`config.mk`:
```
export PLATFORM = asap7
export DESIGN_NAME = ctrl_reg_arbiter_flat
export DESIGN_NICKNAME = d
export VERILOG_FILES = /design/src/rtl/ctrl_reg_arbiter_if.sv /design/src/rtl/ctrl_reg_arbiter.sv /design/src/flat_wrapper.sv
export SDC_FILE = /design/constraint.sdc
export NUM_CORES = 1
export LEC_CHECK = 0
export BUFFER_PORTS_ARGS = -buffer_cell BUFx2_ASAP7_75t_R
export CORE_UTILIZATION = 23
export CORNER = TC
export CTS_BUF_LIST = BUFx16f_ASAP7_75t_R
export CTS_CLUSTER_SIZE = 20
export DETAILED_ROUTE_END_ITERATION = 7
export GPL_TIMING_DRIVEN = 0
export SLEW_MARGIN = 0
export SYNTH_ARGS = -nofsm -noshare
export SYNTH_HDL_FRONTEND = slang
export SYNTH_SLANG_ARGS = --single-unit
```
`constraint.sdc`:
```
# times in ps, capacitances in fF
create_clock -name clock -period 271 [get_ports clock]
set_input_delay 0 -clock clock [delete_from_list [all_inputs] [get_ports clock]]
set_output_delay 0 -clock clock [all_outputs]
set_load 2 [all_outputs]
```
`src/rtl/ctrl_reg_arbiter_if.sv`:
```
// Requester-side bus of the shared control register: per-requester write
// requests in, grant/ack and the live register state out.
interface ctrl_reg_arbiter_if;
    logic [3:0]  req_valid;
    logic [31:0] req_mask;
    logic [31:0] req_data;
    logic [3:0]  req_ack;
    logic [7:0]  control_bus;
    logic        write_strobe;
    logic [1:0]  last_grant;

    modport master (
        output req_valid, req_mask, req_data,
        input  req_ack, control_bus, write_strobe, last_grant
    );

    modport slave (
        input  req_valid, req_mask, req_data,
        output req_ack, control_bus, write_strobe, last_grant
    );
endinterface

```
`src/rtl/ctrl_reg_arbiter.sv`:
```
// Round-robin arbiter granting one masked read-modify-write per cycle into a
// shared 8-bit control register with per-bit DIRECT/PULSE behaviour.
module ctrl_reg_arbiter #(
    parameter int          NumReq     = 4,
    parameter int          NumOutputs = 8,
    parameter logic [7:0]  BitValue   = 8'h00,
    parameter logic [7:0]  PulseMask  = 8'h00
) (
    input logic               clock,
    input logic               reset,
    ctrl_reg_arbiter_if.slave bus
);

    localparam logic [8:0] OutLimit   = 9'd1 << NumOutputs;
    localparam logic [7:0] OutMask    = 8'(OutLimit - 9'd1);
    localparam logic [7:0] ResetValue = BitValue & OutMask;
    localparam logic [7:0] DirectBits = ~PulseMask & OutMask;
    localparam logic [7:0] PulseBits  = PulseMask & OutMask;

    logic [1:0] ptr;
    logic [1:0] ptr_next;
    logic [1:0] cand;
    logic [1:0] grant_idx;
    logic       grant_valid;
    logic [7:0] sel_mask;
    logic [7:0] sel_data;
    logic [7:0] ctrl_q;
    logic [7:0] ctrl_d;
    logic       strobe_q;
    logic [1:0] last_grant_q;

    // Search starts at the pointer and wraps within the active requesters only,
    // so requesters at index >= NumReq can never win or stall the rotation.
    always_comb begin
        // NOTE: every combinational output gets a default first so no path
        // leaves it unassigned and no latch is inferred.
        grant_valid = 1'b0;
        grant_idx   = 2'd0;
        cand        = 2'd0;
        for (int i = 0; i < NumReq; i++) begin
            cand = 2'((int'(ptr) + i) % NumReq);
            if (!grant_valid && bus.req_valid[cand]) begin
                grant_valid = 1'b1;
                grant_idx   = cand;
            end
        end
    end

    assign sel_mask = bus.req_mask[{grant_idx, 3'b000} +: 8];
    assign sel_data = bus.req_data[{grant_idx, 3'b000} +: 8];
    assign ptr_next = (grant_idx == 2'(NumReq - 1)) ? 2'd0 : grant_idx + 2'd1;

    // PULSE bits drop every cycle and are only re-set by a masked write of 1.
    always_comb begin
        if (grant_valid) begin
            ctrl_d = (((ctrl_q & ~sel_mask) | (sel_data & sel_mask)) & DirectBits)
                   | (sel_data & sel_mask & PulseBits);
        end else begin
            ctrl_d = ctrl_q & DirectBits;
        end
    end

    // Ack is combinational so the winner sees it in its grant cycle; gating with
    // reset makes an in-flight grant vanish as soon as reset rises.
    always_comb begin
        bus.req_ack = 4'b0000;
        if (grant_valid && !reset) begin
            bus.req_ack[grant_idx] = 1'b1;
        end
    end

    always_ff @(posedge clock or posedge reset) begin
        // NOTE: sequential state uses non-blocking assignments so every register
        // samples the pre-edge values regardless of statement order.
        if (reset) begin
            ctrl_q       <= ResetValue;
            strobe_q     <= 1'b0;
            last_grant_q <= 2'd0;
            ptr          <= 2'd0;
        end else begin
            ctrl_q   <= ctrl_d;
            strobe_q <= grant_valid;
            if (grant_valid) begin
                last_grant_q <= grant_idx;
                ptr          <= ptr_next;
            end
        end
    end

    assign bus.control_bus  = ctrl_q;
    assign bus.write_strobe = strobe_q;
    assign bus.last_grant   = last_grant_q;

endmodule
```
`src/flat_wrapper.sv`:
```
// flat-port wrapper written by rule: the top's interface ports become plain ports
module ctrl_reg_arbiter_flat 
#(
    parameter int          NumReq     = 4,
    parameter int          NumOutputs = 8,
    parameter logic [7:0]  BitValue   = 8'h00,
    parameter logic [7:0]  PulseMask  = 8'h00
)
  (clock, reset, bus_req_valid, bus_req_mask, bus_req_data, bus_req_ack, bus_control_bus, bus_write_strobe, bus_last_grant);
  ctrl_reg_arbiter_if bus_i ();
  input logic clock;
  input logic reset;
  input wire logic [$bits(bus_i.req_valid)-1:0] bus_req_valid;
  input wire logic [$bits(bus_i.req_mask)-1:0] bus_req_mask;
  input wire logic [$bits(bus_i.req_data)-1:0] bus_req_data;
  output wire logic [$bits(bus_i.req_ack)-1:0] bus_req_ack;
  output wire logic [$bits(bus_i.control_bus)-1:0] bus_control_bus;
  output wire logic [$bits(bus_i.write_strobe)-1:0] bus_write_strobe;
  output wire logic [$bits(bus_i.last_grant)-1:0] bus_last_grant;
  assign bus_i.req_valid = bus_req_valid;
  assign bus_i.req_mask = bus_req_mask;
  assign bus_i.req_data = bus_req_data;
  assign bus_req_ack = bus_i.req_ack;
  assign bus_control_bus = bus_i.control_bus;
  assign bus_write_strobe = bus_i.write_strobe;
  assign bus_last_grant = bus_i.last_grant;
  ctrl_reg_arbiter #(.NumReq(NumReq), .NumOutputs(NumOutputs), .BitValue(BitValue), .PulseMask(PulseMask)) u_core (.clock(clock), .reset(reset), .bus(bus_i));
endmodule
```
==> results.yml, run 1 <==
worst_setup_path:
  crit_path_end_kind: "register"
  worst-path-max-fanout: 10
  critical-path-top-delay-family: "compound AO/OA/AOI/OAI gates"
  cp-start-kind: "register"
  crit_top_cell: "BUFx6f"
  required_ps: 290
  path_class: "reg -> reg"
  slowest_delay_ps: 57
  critPathBufInv: 2
  critPathSlowestCell: "DFFASRHQNx1"
  critPathArrivalTime_ps: 305
  crit_path_cell_trace: "BUFx6f, OAI21x1, AO221x2, BUFx6f, OA211x2, AO221x1, NAND2x1, OA21x2"
  path_depth: 8
  r2r_cells: 8
placement:
  dp_cells: 340
  place.gp.congestion: 0.523
  hpwl_um: 578
  numPortBuffers: 84
  place_area_um2: 30.6
status:
  outcome: "complete, but fails checks"
  violations: "negative setup slack"
detailed_routing:
  drtIter0Drc: 42
  ant_nets: 0
  drt-vias-per-instance: 6.36
  wire_per_inst_um: 2.06
  vias: 2297
  drc: 0
  drt_pass1_iterations: 4
  wl_um: 745
global_route:
  grt_pass1_vias: 2258
  grt_use_m2_pct: 13.0
  grt_pass1_wl_um: 1100
  top_usage_layer: "M2"
  grt_max_degree: 18
  grt-ovfl-total: 0
  grt_use_m3_pct: 12.7
  grtUsagem4_pct: 2.25
  grt.total_usage_pct: 6.51
synthesis:
  avgSynthCellArea_um2: 0.126
  syn_inst: 174
  synth_area_leaders: "DFFASRHQNx1, OA211x2, AO221x1, AND2x2, OA31x2"
  seq_area_frac_synth_pct: 22.5
  yosysUniqueCellTypes: 25
  netlist_area_um2: 21.9
  yosys_warnings: 1
  yosys.area.top_type_share_pct: 22.5
  ys_ff_latch: 13
  synth_area_leader_cell: "DFFASRHQNx1"
clocking:
  insertion_delay_ps: 36
  htreeDepth: 1
  cts-root-buf: "BUFx16f"
  cts-buffers-inserted: 3
  path_clk_slew_ps: 9
  cts.sinks: 13
  cts_tree: "done"
  hold_buffers: 0
  clk_path_buf_depth: 2
final_layout:
  multi_input_area_um2: 15.1
  final_cells: 361
  final_common_cell: "BUFx2"
  antenna_cells: 0
  final_cell_mix: "BUFx2, OA211x2, AND2x2, BUFx3, INVx1"
  syn_to_final_growth_pct: 53.5
  final_area_um2: 33.7
  drive_above_1_share_pct: 66.7
  nFillCells: 501
  utilization_pct: 36.7
  area.sequential_um2: 4.93
  nNetsFinal: 362
power:
  leakage_nw: 26.0
  ir_drop_mv: 5.00
  power_density_nw_per_um2: 22400
floorplan:
  core_um2: 91.9
  die_y_um: 11.8
  die_width_um: 11.8
  io_pins: 85
  num_rows: 35
  initial_core_util_pct: 23.9
  dieArea_um2: 138
sta:
  clock_skew_ps: 0.900
  hold_violations: 0
  worst_pin_slew_ps: 155
  setup_viol: 10
  rsz0062_at_grt: "yes"
  slew_headroom_pct: 51.5
  min_period_ps: 286
  maxSlewViolCount: 0
  fmax_ghz: 3.50
  setup_slack_ps: -14.8
  fin_crit_sh_pct: 105
run:
  drv_cap: 0
worst_hold_path:
  hold_path_class: "in -> async"
-- through the flow --
step	worst slack, ps	hold WS [ps]	power [mW]	setup TNS, ps
final	-14.8	0.0148	0.754	-123
after global routing	-21.8	4.62	0.783	-216
after CTS	-13.4	0.0388	0.751	-119
after floorplan	-7.60	9.91	0.488	-57.4
after detailed placement	-37.6	39.3	0.577	-318
after global placement	-36.3	37.9	0.574	-309
-- sequential cells by signal, indices dropped and copies added (netlist names) --
register                 count
u_core.bus.last_grant        2
u_core.ptr                   2
u_core.bus.write_strobe      1
u_core.bus.control_bus       8
-- cell usage after synthesis --
master        n
AO221x2       1
BUFx6f        3
OR2x2         2
OAI21x1       5
AO22x1        1
OA31x2        8
BUFx3         3
AND2x2       24
BUFx4f        1
INVx2         1
AOI221x1      2
OA21x2       12
DFFASRHQNx1  13
OA211x2      25
NAND2x1       9
OR3x1         8
AND4x1        4
INVx1        16
AO21x1       10
AO221x1      16
OR3x2         1
XNOR2x2       1
NAND2x2       1
TIEHIx1       1
BUFx2         6
-- path summary, 6_finish.rpt --
check,startpoint,endpoint,slack (ps)
hold reg to reg,u_core.bus.last_grant[0]$_DFFE_PP0P_,u_core.bus.last_grant[0]$_DFFE_PP0P_,56
max in group asynchronous,reset,u_core.ptr[0]$_DFFE_PP0P_,243
setup reg to reg,u_core.ptr[1]$_DFFE_PP0P_,u_core.bus.control_bus[3]$_DFFE_PP0P_,-15
setup / recovery,u_core.ptr[1]$_DFFE_PP0P_,u_core.bus.control_bus[3]$_DFFE_PP0P_,-15
hold / removal,reset,u_core.bus.control_bus[3]$_DFFE_PP0P_,0.01
min in group clock,bus_req_mask[20],u_core.bus.control_bus[4]$_DFFE_PP0P_,23
-- worst register-to-register path, delay by kind of cell, from the launching register on --
family | cells | stage delay, ps
compound gates | 5 | 150
buf+inv | 2 | 48
flops | 1 | 57
simple gates | 1 | 13
-- per-layer routing --
metal	routed length, um	up-vias
M4	59	59
M7	0	-
M6	0	0
M3	338	138
M1	-	880
M2	279	1220
M5	68	0
-- report_power, final --
group | total, mW | switching, mW | internal [mW] | leakage (nW)
registers | 0.113 | 0.0129 | 0.0998 | 2.42
clock network | 0.107 | 0.0295 | 0.0772 | 1.56
logic | 0.535 | 0.235 | 0.299 | 22.0
-- logic make-up after synthesis --
family / count (synthesis) / synth area share (%)
compound gates: 80 / 47.3
other cells: 1 / 0.199
xor+xnor: 1 / 0.731
flops: 13 / 22.5
simple gates: 49 / 20.1
buf+inv: 30 / 9.17
-- what timing repair did --
action / 4_1_cts / 5_1_grt
cloned: 2 / 0
resized for setup: 12 / 4
setup endpoints to repair: 13 / 13
pin swaps: 13 / 9
endpoints found under the hold margin: 0 / 0
setup buffers: 16 / 0
-- area by class of cell --
| type | instances | area share (%) |
|---|---|---|
| Buffer | 12 | 3.85 |
| Clock buffer | 3 | 2.86 |
| Clock inverter | 1 | 0.130 |
| Inverter | 17 | 2.29 |
| Multi-Input combinational cell | 130 | 44.7 |
| Sequential cell | 13 | 14.6 |
| Tap cell | 70 | 6.06 |
| Tie cell | 13 | 1.69 |
| Timing Repair Buffer | 102 | 23.8 |
No activity file was read; power rests on OpenSTA's default activity.
==> inputs of run 2 (changes only) <==
--- a/config.mk
+++ b/config.mk
@@ -6,12 +6,14 @@
 export NUM_CORES = 1
 export LEC_CHECK = 0
 export BUFFER_PORTS_ARGS = -buffer_cell BUFx2_ASAP7_75t_R
+export CAP_MARGIN = 10
 export CORE_UTILIZATION = 23
 export CORNER = TC
 export CTS_BUF_LIST = BUFx16f_ASAP7_75t_R
 export CTS_CLUSTER_SIZE = 20
 export DETAILED_ROUTE_END_ITERATION = 7
 export GPL_TIMING_DRIVEN = 0
+export SKIP_CTS_REPAIR_TIMING = 1
 export SLEW_MARGIN = 0
 export SYNTH_ARGS = -nofsm -noshare
 export SYNTH_HDL_FRONTEND = slang
==> run 2 against run 1 <==
  * The run still ends with negative setup slack unresolved
  * Routed wire length increased by 0.13%
  * Worst hold slack improved by 0.80 ps
  * Total power increased by 0.56%
  * Register-to-register slack got worse by 8 ps
  * Global-route usage decreased by 0.21 points
  * Clock skew increased by 0.32 ps
  * Die area unchanged
  * Sequential power about the same
  * Utilization increased by 0.16 points
  * Sequential share of layout area decreased by 0.063 points
  * Cell count increased by 0.55%
  * Combinational power increased by 0.7%
  * Critical path type is now reg -> out
  * Largest power group unchanged
==> results.yml, run 2 (synthesis results as in run 1) <==
global_route:
  grt_pass1_wl_um: 1060
  grt_max_degree: 18
  grt.total_usage_pct: 6.30
  grt_pass1_vias: 2190
  grt-ovfl-total: 0
detailed_routing:
  vias: 2319
  wire_per_inst_um: 2.06
  drtIter0Drc: 53
  drt-vias-per-instance: 6.39
  drc: 0
  drt_pass1_iterations: 4
  wl_um: 746
  ant_nets: 0
power:
  power_density_nw_per_um2: 22400
  p_total_mw: 0.758
  p_clk_share_pct: 14.0
  pwr-share-comb_pct: 71.1
  seqPwrFrac_pct: 14.9
  switching_share_pct: 36.8
  p_int_mw: 0.479
  ir_drop_mv: 5.05
  leakage_nw: 26.1
  switchingPower_mw: 0.279
final_layout:
  largest_reg_flops: 8
  final_cell_mix: "BUFx2, OA211x2, AND2x2, BUFx3, INVx1"
  drive_above_1_share_pct: 66.9
  syn_to_final_growth_pct: 54.2
  nFillCells: 492
  antenna_cells: 0
  final_common_cell: "BUFx2"
  nNetsFinal: 364
  final_area_um2: 33.8
floorplan:
  initial_core_util_pct: 23.9
  die_y_um: 11.8
  core_um2: 91.9
  dieArea_um2: 138
  die_width_um: 11.8
  num_rows: 35
  io_pins: 85
worst_setup_path:
  path_class: "reg -> out"
  worst-path-max-fanout: 6
  critPathArrivalTime_ps: 294
  crit_path_end_kind: "output pin"
  cp-start-kind: "register"
  required_ps: 271
sta:
  slew_headroom_pct: 51.4
  maxSlewViolCount: 0
  rsz0062_at_grt: "yes"
  hold_violations: 0
  fin_crit_sh_pct: 109
  clock_skew_ps: 1.22
  min_period_ps: 294
  fmax_ghz: 3.40
  setup_viol: 13
  worst_pin_slew_ps: 156
  setup_slack_ps: -23.4
status:
  outcome: "complete, but fails checks"
  violations: "negative setup slack"
placement:
  hpwl_um: 578
  place.gp.congestion: 0.523
  place_area_um2: 30.6
  numPortBuffers: 84
clocking:
  path_clk_slew_ps: 10
  cts-buffers-inserted: 3
  htreeDepth: 1
  cts.sinks: 13
  cts_tree: "done"
  insertion_delay_ps: 36
  cts-root-buf: "BUFx16f"
  clk_path_buf_depth: 2
worst_hold_path:
  hold_path_class: "in -> async"
run:
  drv_cap: 0
run 2: critical path, cell delays in order, from the launching register on:
cell	delay [ps]
DFFASRHQNx1	78
BUFx3	31
AO21x1	23
NAND2x1	16
OA21x2	32
BUFx4f	24
AND4x1	30
BUFx2	22
run 2: power groups by stage:
stage          Sequential [mW]  Combinational [mW]  Clock, mW
3_3_place_gp             0.114               0.460          0
6_report                 0.113               0.539      0.106
4_1_cts                  0.114               0.464      0.107
3_5_place_dp             0.114               0.462          0
2_1_floorplan            0.113               0.375          0
5_1_grt                  0.115               0.564      0.109
run 2: cell type report:
cell class	count	area (um2)	area share, %
Multi-Input combinational cell	130	15.1	44.5
Timing Repair Buffer	104	8.15	24.1
Sequential cell	13	4.93	14.6
Tap cell	70	2.04	6.03
Buffer	12	1.28	3.79
Clock buffer	3	0.962	2.84
Inverter	17	0.787	2.33
Tie cell	13	0.569	1.68
Clock inverter	1	0.0437	0.129
run 2: stage by stage:
step / setup TNS [ps] / setup slack [ps] / utilization (%) / hold WS [ps] / instances
after floorplan: -57.4 / -7.60 / - / 9.91 / 186
after global placement: -309 / -36.3 / 33.4 / 37.9 / 340
after detailed placement: -318 / -37.6 / 33.4 / 39.3 / 340
after CTS: -486 / -46.0 / 34.5 / 0.0388 / 344
after global routing: -318 / -29.0 / 36.8 / 4.62 / 363
final: -236 / -23.4 / 36.8 / 0.813 / 363
run 2: metal layers:
layer,GRT usage [%],wire (um)
M2,12.7,271
M5,3.99,72
M6,0,0
M7,0,0
M4,2.25,62
M3,12.1,339
run 2: final timing paths:
check	endpoint	cells past startpoint	startpoint	slack (ps)
setup / recovery	bus_req_ack[2]	7	u_core.ptr[0]$_DFFE_PP0P_	-23
hold / removal	u_core.bus.control_bus[4]$_DFFE_PP0P_	2	reset	0.8
setup reg to reg	u_core.bus.control_bus[2]$_DFFE_PP0P_	8	u_core.ptr[0]$_DFFE_PP0P_	-23
hold reg to reg	u_core.bus.last_grant[0]$_DFFE_PP0P_	1	u_core.bus.last_grant[0]$_DFFE_PP0P_	57
max in group asynchronous	u_core.ptr[0]$_DFFE_PP0P_	2	reset	243
min in group clock	u_core.bus.control_bus[5]$_DFFE_PP0P_	4	bus_req_mask[21]	22
==> inputs of run 3 (changes only) <==
--- a/config.mk
+++ b/config.mk
@@ -7,6 +7,7 @@
 export LEC_CHECK = 0
 export BUFFER_PORTS_ARGS = -buffer_cell BUFx2_ASAP7_75t_R
 export CAP_MARGIN = 10
+export CORE_ASPECT_RATIO = 1.4
 export CORE_UTILIZATION = 23
 export CORNER = TC
 export CTS_BUF_LIST = BUFx16f_ASAP7_75t_R
==> run 3 against run 2 <==
  * The flow finishes with violations (negative hold slack, negative setup slack)
  * Critical path type unchanged
  * Sequential share of layout area fell by 0.13 points
  * Clock power barely moved
  * Total power decreased by 0.95%
  * Clock skew is essentially flat
  * Cell count increased by 3.6%
  * Die area increased by 0.41%
  * Worst hold slack got worse by 3.0 ps
  * Maximum frequency is 3.6% higher
  * Utilization shrank 0.16 points
  * Combinational power shrank 1%
  * Worst setup slack improved by 10 ps
==> results.yml, run 3 (synthesis results as in run 1) <==
worst_setup_path:
  worst-path-max-fanout: 7
  ff2ff_setup_slack_ps: -13
  r2r_cells: 6
  required_ps: 271
  path_class: "reg -> out"
  rr_startpoint: "u_core.ptr[0]$_DFFE_PP0P_"
  crit_path_end_kind: "output pin"
  cp-start-kind: "register"
  critPathArrivalTime_ps: 284
  r2r_end: "u_core.bus.control_bus[7]$_DFFE_PP0P_"
global_route:
  grt_pass1_wl_um: 1050
  grt_pass1_vias: 2215
  grt.total_usage_pct: 6.39
  grt_max_degree: 18
  grt-ovfl-total: 0
detailed_routing:
  wl_m2_um: 247
  wl_um: 753
  drt-vias-per-instance: 6.11
  ant_nets: 0
  dr_wl_m4_um: 88
  drc: 0
  drtIter0Drc: 89
  vias: 2299
  wire_per_inst_um: 2.00
  drt_pass1_iterations: 4
  dr_wl_m3_um: 334
status:
  violations: "negative hold slack, negative setup slack"
  outcome: "complete, but fails checks"
floorplan:
  initial_core_util_pct: 23.6
  core_um2: 93.1
  num_rows: 42
  die_width_um: 10.3
  dieArea_um2: 139
  io_pins: 85
  die_y_um: 13.6
clocking:
  cts_tree: "done"
  insertion_delay_ps: 36
  cts-root-buf: "BUFx16f"
  htreeDepth: 1
  path_clk_slew_ps: 9
  clk_path_buf_depth: 2
  cts-buffers-inserted: 3
  cts.sinks: 13
final_layout:
  drive_above_1_share_pct: 66.8
  final_cell_mix: "BUFx2, OA211x2, AND2x2, BUFx3, INVx1"
  antenna_cells: 0
  utilization_pct: 36.7
  final_common_cell: "BUFx2"
  nNetsFinal: 363
  syn_to_final_growth_pct: 55.5
  largest_reg_flops: 8
  final_cells: 376
placement:
  hpwl_um: 605
  dp_cells: 354
  numPortBuffers: 84
  place.gp.congestion: 0.546
sta:
  min_period_ps: 284
  setup_slack_ps: -13.2
  rsz0062_at_grt: "yes"
  fin_crit_sh_pct: 105
  maxSlewViolCount: 0
  slew_headroom_pct: 53.7
  holdWs_ps: -2.16
  hold_violations: 13
  clock_skew_ps: 1.24
  timing.setup.tns_ps: -127
  worst_pin_slew_ps: 148
  fmax_ghz: 3.52
  setup_viol: 12
power:
  leakage_nw: 26.0
  ir_drop_mv: 5.27
  power_density_nw_per_um2: 22000
worst_hold_path:
  hold_path_class: "in -> async"
run:
  drv_cap: 0
[run 3: changes by cell type in the layout (fill, tap and decap cells not counted), sizes merged]
cell,previous run,this run
BUF,119,118
[run 3: final cells by class]
cell class,count,area (um2)
Buffer,12,1.36
Clock inverter,1,0.0437
Multi-Input combinational cell,130,15.1
Tie cell,13,0.569
Inverter,17,0.773
Clock buffer,3,0.962
Tap cell,84,2.45
Sequential cell,13,4.93
Fill cell,517,58.9
Timing Repair Buffer,103,7.99
[run 3: layer usage]
metal / global-route usage [%] / share of wire (%)
M7: 0 / 0
M6: 0 / 0
M5: 4.38 / 11
M4: 3.49 / 12
M3: 11.7 / 44
M2: 12.1 / 33
[run 3: critical path, stage by stage (launching register included)]
cell and delay [ps]:
DFFASRHQNx1 79, AO21x1 34, NAND2x1 18, OA21x2 37
BUFx6f 24, AND4x1 32, BUFx3 21
[run 3: through the flow]
step,cell area [um2],setup slack [ps],total power [mW]
floorplan,22.5,-7.60,0.488
global placement,31.1,-36.6,0.573
detailed placement,31.1,-36.9,0.577
CTS,32.1,-44.2,0.684
global route,34.1,-21.6,0.782
finish,34.1,-13.2,0.751
[run 3: worst max path at each step]
| stage | start | endpoint | slack [ps] | depth (start not counted) |
|---|---|---|---|---|
| floorplan | u_core.ptr[0]$_DFFE_PP0P_ | u_core.bus.control_bus[0]$_DFFE_PP0P_ | -8 | 6 |
| global placement | u_core.ptr[0]$_DFFE_PP0P_ | u_core.bus.control_bus[0]$_DFFE_PP0P_ | -37 | 6 |
| detailed placement | u_core.ptr[0]$_DFFE_PP0P_ | u_core.bus.control_bus[0]$_DFFE_PP0P_ | -37 | 6 |
| CTS | u_core.ptr[0]$_DFFE_PP0P_ | bus_req_ack[1] | -44 | 5 |
| global route | u_core.ptr[0]$_DFFE_PP0P_ | bus_req_ack[2] | -22 | 6 |
| finish | u_core.ptr[0]$_DFFE_PP0P_ | bus_req_ack[2] | -13 | 6 |
[run 3: report_power, final]
group	switching (mW)	internal, mW
registers	0.0135	0.0998
logic	0.235	0.298
clock network	0.0278	0.0771
total	0.276	0.475
